<file path="config.mk">
export PLATFORM = asap7
export DESIGN_NAME = pulse_bcd_counter
export DESIGN_NICKNAME = d
export VERILOG_FILES = /design/src/rtl/pulse_counter_pkg.sv /design/src/rtl/bcd_digit.sv /design/src/rtl/pulse_bcd_counter.sv
export SDC_FILE = /design/constraint.sdc
export NUM_CORES = 1
export LEC_CHECK = 0
export BUFFER_PORTS_ARGS = -buffer_cell BUFx4_ASAP7_75t_R
export CORE_UTILIZATION = 54
export CORNER = BC
export DETAILED_ROUTE_END_ITERATION = 10
export GPL_ROUTABILITY_DRIVEN = 0
export GPL_TIMING_DRIVEN = 0
export HOLD_SLACK_MARGIN = 12.0
export PLACE_DENSITY = 0.76
export SETUP_SLACK_MARGIN = 2.0
export SLEW_MARGIN = 15
export SYNTH_ARGS = -nofsm -noshare
export SYNTH_HDL_FRONTEND = slang
export SYNTH_SLANG_ARGS = --single-unit
</file>
<file path="constraint.sdc">
# times in ps, capacitances in fF
create_clock -name CLK -period 285 [get_ports CLK]
set_input_delay 42.75 -clock CLK [delete_from_list [all_inputs] [get_ports CLK]]
set_output_delay 42.75 -clock CLK [all_outputs]
set_load 2 [all_outputs]
</file>
<file path="src/rtl/pulse_counter_pkg.sv">
// Shared constants for the pulse counter: BCD width, default sizing and the
// active-low 7-segment decode used by the display scan.
package pulse_counter_pkg;

    localparam int unsigned BCD_W            = 4;
    localparam int unsigned SEG_W            = 7;
    localparam int unsigned DIGITS_DEFAULT   = 4;
    localparam int unsigned SCAN_DIV_DEFAULT = 50000;

    // Segment order {g,f,e,d,c,b,a}, 0 = lit
    localparam logic [SEG_W-1:0] SEG_0   = 7'b1000000;
    localparam logic [SEG_W-1:0] SEG_1   = 7'b1111001;
    localparam logic [SEG_W-1:0] SEG_2   = 7'b0100100;
    localparam logic [SEG_W-1:0] SEG_3   = 7'b0110000;
    localparam logic [SEG_W-1:0] SEG_4   = 7'b0011001;
    localparam logic [SEG_W-1:0] SEG_5   = 7'b0010010;
    localparam logic [SEG_W-1:0] SEG_6   = 7'b0000010;
    localparam logic [SEG_W-1:0] SEG_7   = 7'b1111000;
    localparam logic [SEG_W-1:0] SEG_8   = 7'b0000000;
    localparam logic [SEG_W-1:0] SEG_9   = 7'b0010000;
    localparam logic [SEG_W-1:0] SEG_OFF = 7'b1111111;

    function automatic logic [SEG_W-1:0] bcd_to_seg(input logic [BCD_W-1:0] d);
        logic [SEG_W-1:0] s;
        unique case (d)
            4'd0:    s = SEG_0;
            4'd1:    s = SEG_1;
            4'd2:    s = SEG_2;
            4'd3:    s = SEG_3;
            4'd4:    s = SEG_4;
            4'd5:    s = SEG_5;
            4'd6:    s = SEG_6;
            4'd7:    s = SEG_7;
            4'd8:    s = SEG_8;
            4'd9:    s = SEG_9;
            default: s = SEG_OFF;
        endcase
        return s;
    endfunction

    function automatic logic [BCD_W-1:0] bcd_inc(input logic [BCD_W-1:0] d);
        return (d == 4'd9) ? 4'd0 : d + 4'd1;
    endfunction

endpackage

</file>
<file path="src/rtl/bcd_digit.sv">
// One BCD decade: increments on cin, wraps 9 -> 0 and propagates carry
// combinationally so all decades update on the same edge.
module bcd_digit
    import pulse_counter_pkg::*;
(
    input  logic             CLK,
    input  logic             Reset,
    input  logic             clr,
    input  logic             cin,
    output logic [BCD_W-1:0] q,
    output logic             cout
);

    logic [BCD_W-1:0] q_q, q_d;

    always_comb begin
        q_d = q_q;
        if (clr) begin
            q_d = '0;
        end else if (cin) begin
            q_d = bcd_inc(q_q);
        end
    end

    always_ff @(posedge CLK or negedge Reset) begin
        if (!Reset) begin
            q_q <= '0;
        end else begin
            q_q <= q_d;
        end
    end

    assign q    = q_q;
    assign cout = cin & (q_q == 4'd9);

endmodule

</file>
<file path="src/rtl/pulse_bcd_counter.sv">
// BCD pulse counter: rising-edge detect on CLK_cont, DIGITS-decade count with sticky
// overflow, holdable output latch and a multiplexed active-low 7-segment scan.
module pulse_bcd_counter
    import pulse_counter_pkg::*;
#(
    parameter int unsigned DIGITS   = DIGITS_DEFAULT,
    parameter int unsigned SCAN_DIV = SCAN_DIV_DEFAULT
) (
    input  logic                    CLK,
    input  logic                    Reset,
    input  logic                    CLK_cont,
    input  logic                    Clear,
    input  logic                    Hold,
    output logic [BCD_W*DIGITS-1:0] Count_BCD,
    output logic                    Overflow,
    output logic [SEG_W-1:0]        Seg,
    output logic [DIGITS-1:0]       An
);

    localparam int unsigned IdxW   = (DIGITS > 1) ? $clog2(DIGITS) : 1;
    localparam int unsigned PrescW = $clog2(SCAN_DIV);

    logic                    cont_q;
    logic                    inc;
    logic [DIGITS:0]         carry;
    logic [BCD_W*DIGITS-1:0] cnt, cnt_next;
    logic [BCD_W*DIGITS-1:0] disp_q, disp_d;
    logic                    ovf_q, ovf_d;
    logic [PrescW-1:0]       presc_q, presc_d;
    logic [IdxW-1:0]         idx_q, idx_d;
    logic [DIGITS-1:0]       an_q, an_d;
    logic [SEG_W-1:0]        seg_q, seg_d;
    logic [BCD_W-1:0]        digit_sel;

    assign inc      = CLK_cont & ~cont_q;
    assign carry[0] = inc;

    for (genvar g = 0; g < DIGITS; g++) begin : g_digit
        bcd_digit u_digit (
            .CLK   (CLK),
            .Reset (Reset),
            .clr   (Clear),
            .cin   (carry[g]),
            .q     (cnt[g*BCD_W +: BCD_W]),
            .cout  (carry[g+1])
        );
    end

    // Value the decades will hold after this edge; feeds the output latch with no lag.
    always_comb begin
        cnt_next = '0;
        for (int i = 0; i < DIGITS; i++) begin
            if (Clear) begin
                cnt_next[i*BCD_W +: BCD_W] = '0;
            end else if (carry[i]) begin
                cnt_next[i*BCD_W +: BCD_W] = bcd_inc(cnt[i*BCD_W +: BCD_W]);
            end else begin
                cnt_next[i*BCD_W +: BCD_W] = cnt[i*BCD_W +: BCD_W];
            end
        end
    end

    always_comb begin
        disp_d    = Hold ? disp_q : cnt_next;
        ovf_d     = Clear ? 1'b0 : (ovf_q | carry[DIGITS]);
        presc_d   = presc_q + 1'b1;
        idx_d     = idx_q;
        if (presc_q == PrescW'(SCAN_DIV - 1)) begin
            presc_d = '0;
            idx_d   = (idx_q == IdxW'(DIGITS - 1)) ? '0 : idx_q + 1'b1;
        end
        digit_sel = '0;
        an_d      = '1;
        for (int i = 0; i < DIGITS; i++) begin
            if (idx_d == IdxW'(i)) begin
                digit_sel = disp_q[i*BCD_W +: BCD_W];
                an_d[i]   = 1'b0;
            end
        end
        seg_d     = bcd_to_seg(digit_sel);
    end

    always_ff @(posedge CLK or negedge Reset) begin
        if (!Reset) begin
            cont_q  <= 1'b0;
            disp_q  <= '0;
            ovf_q   <= 1'b0;
            presc_q <= '0;
            idx_q   <= '0;
            an_q    <= ~DIGITS'(1);
            seg_q   <= SEG_0;
        end else begin
            cont_q  <= CLK_cont;
            disp_q  <= disp_d;
            ovf_q   <= ovf_d;
            presc_q <= presc_d;
            idx_q   <= idx_d;
            an_q    <= an_d;
            seg_q   <= seg_d;
        end
    end

    assign Count_BCD = disp_q;
    assign Overflow  = ovf_q;
    assign Seg       = seg_q;
    assign An        = an_q;

endmodule

</file>
==> run metrics <==
status=finished, final reports clean; Crit path required time=318 ps; Port-buffer cells=31; worst r2r src=presc_q[3]$_DFF_PN0_; grt ovf=0; FF-to-FF path depth=8; Post-CTS Resized=0; Via-to-Cell Ratio=6.56; sequential element share of the synthesized area=0.456; CTS root buf=BUFx2; global-route wire length before repair=1520 µm; Simple-Gate Fraction of Synth Area=0.232; Slew HR=0.575; Initial Util=0.552; vias=3616; WS Path Type=flip-flop to flip-flop; Worst Setup Start Kind=flip-flop; Post-Route Utilization=0.667; period utilization=0.972; Synth area leaders=DFFASRHQNx1 46%, AND2x2 4.7%, INVx1 4.7%; crit path max fanout=9; Final nets=480; worst r2r dst=Seg[0]$_DFF_PN0_; flop-to-flop setup slack=8 ps; cells after synthesis=355; Hold Crit Class=input pin to async pin; fmax=3610 MHz; GR Util M4=0.0212; CTS sink cnt=63; yosys warns=1; Post-synth ARST share=1.00; Leak=34.1 nW; Worst IR Drop VDD=0.00282 V; Synth Flop Type=DFFASRHQNx1; crit path DAT=310 ps; wire per inst=1.68 µm; clock skew=4.00 ps; Overall Global Routing Usage=0.0854; Design Area, Final=63.4 µm²; Max Buffers Root-to-Sink=2; maxcap violations=0; worst-margin pin slew=136 ps; final hold viol count=0; die footprint=140 µm²; largest net degree at the start of global routing=64; M3 Use GR=0.183; Antenna diodes=0; vias in the first global route=3323; XOR/XNOR Fraction of Synth Area=0.0553; commonest cells after routing, fill and taps aside=63 x DFFASRHQNx1, 63 x TIEHIx1, 56 x INVx1; # DRC=0; Tmin final=277 ps; Max Transition Viols Final=0; area share of the largest cell type after synthesis=0.456; latest clock arrival within the worst-skew pair=45 ps; RSZ-0062 raised after global routing=no; adder-cell area share of the yosys netlist=0; CP endpoint kind=flip-flop; fraction of layout cells with a size suffix above 1=0.334; I/O pins=33; Final setup viols=0; first-pass iteration count of the detailed router=5; Num CTS Buffers=9; placeable core area=95.0 µm²; most used routing layer=M3; GR Util M2=0.183; die height=11.9 µm; Die Width=11.9 µm; cell area power density=7760 nW/µm²; DPL Wire Length=684 µm; total wire length=924 µm; synthesized flop and latch total=63; row cnt=36; area delta synth->final=20.9%; Fillers=504; count of cell types in the netlist=39; Mean Syn Cell Area=0.148 µm²; ANT nets after route=0; CTS tree=done; cell taking the most area after synthesis=DFFASRHQNx1; Worst-path clk slew=23 ps; Pwr Total=0.492 mW; Placed Area=60.4 µm²; main combinational cell family by area after synthesis=simple AND/OR/NAND/NOR gates; H-tree levels=3; Initial DRC Count=114; Mapped Area=52.4 µm²; Compound-Gate Fraction of Synth Area=0.188
[final cells by class]
type	count	area, µm²	area share
flip-flops and latches	63	23.9	0.377
clock inverters	2	0.146	0.00230
multi-input cells	221	24.9	0.393
plain buffers	12	1.02	0.0161
repair buffers	47	4.64	0.0731
tie cells	63	2.76	0.0435
inverters	58	2.58	0.0407
clock buffers	13	1.37	0.0216
well taps	72	2.10	0.0331
[state kept, by name, indices dropped and copies added (netlist names)]
signal / count
presc_q: 16
An: 4
Seg: 7
g_digit.u_digit.q: 16
cont_q: 1
Overflow: 1
idx_q: 2
Count_BCD: 16
[routing by layer]
layer  vias up  routed length (µm)
M1        1377                   -
M2        2027                 331
M3         183                 496
M4          29                  68
M5           0                  27
M6           0                   0
M7           -                   0
[cells in the mapped netlist (2+ instances only)]
master and number:
AOI21x1 6, AND2x2 28, OR5x1 6, AND5x1 4, AO211x2 5, AOI211x1 3
OA21x2 9, NAND2x1 18, DFFASRHQNx1 63, OAI21x1 5, OR3x1 15, XNOR2x2 11
BUFx2 10, OAI22x1 2, NOR3x1 4, AND3x1 14, OR4x1 9, INVx1 56
OA211x2 3, AND4x1 4, AO221x1 3, AO21x1 26, OR2x2 6, OA31x2 9
NOR2x1 16, XOR2x2 6, BUFx6f 2
[worst max-delay path: stages, from the launching register on]
cell         delay, ps
DFFASRHQNx1         46
OR4x2               40
OR3x1               25
BUFx6f              16
OR5x1               30
OAI21x1             17
AO211x2             37
AND4x2              31
AO211x2             17
[cells by family after synthesis]
logic type,after synthesis
simple gates,128
compound gates,75
buf+inv,70
flops,63
xor+xnor,18
other cells,1
[worst max path at each step]
| stage | end | startpoint | slack (ps) | cells past startpoint |
|---|---|---|---|---|
| floorplan | Seg[0]$_DFF_PN0_ | presc_q[0]$_DFF_PN0_ | 3 | 8 |
| global placement | Seg[0]$_DFF_PN0_ | presc_q[0]$_DFF_PN0_ | -13 | 8 |
| CTS | Seg[0]$_DFF_PN0_ | presc_q[0]$_DFF_PN0_ | 2 | 8 |
| detailed placement | Seg[0]$_DFF_PN0_ | presc_q[0]$_DFF_PN0_ | -16 | 8 |
| finish | Seg[0]$_DFF_PN0_ | presc_q[3]$_DFF_PN0_ | 8 | 8 |
| global route | Seg[0]$_DFF_PN0_ | presc_q[5]$_DFF_PN0_ | 5 | 8 |
[power breakdown]
| group | internal [mW] | switching [mW] | total [mW] |
|---|---|---|---|
| registers | 0.203 | 0.00227 | 0.206 |
| logic | 0.0236 | 0.0343 | 0.0579 |
| clock network | 0.113 | 0.116 | 0.228 |
| total | 0.340 | 0.152 | 0.492 |
[what timing repair did]
item / 4_1_cts / 5_1_grt
pin swaps: 5 / 6
hold buffers: 3 / 0
setup buffers: 11 / 2
endpoints found under the setup margin: 7 / 6
gates cloned: 0 / 0
hold endpoints to repair: 2 / 0
[stage by stage]
step                TNS [ps]  instances  setup WS, ps  hold slack, ps
finish                     0        551          7.93            13.2
global route               0        551          4.56            12.4
CTS                        0        549          2.43            16.3
detailed placement     -41.2        520         -15.6            38.4
global placement       -28.3        520         -13.2            37.9
floorplan                  0        417          2.76            17.0
Note: power is estimated with default switching activity, not from simulation.
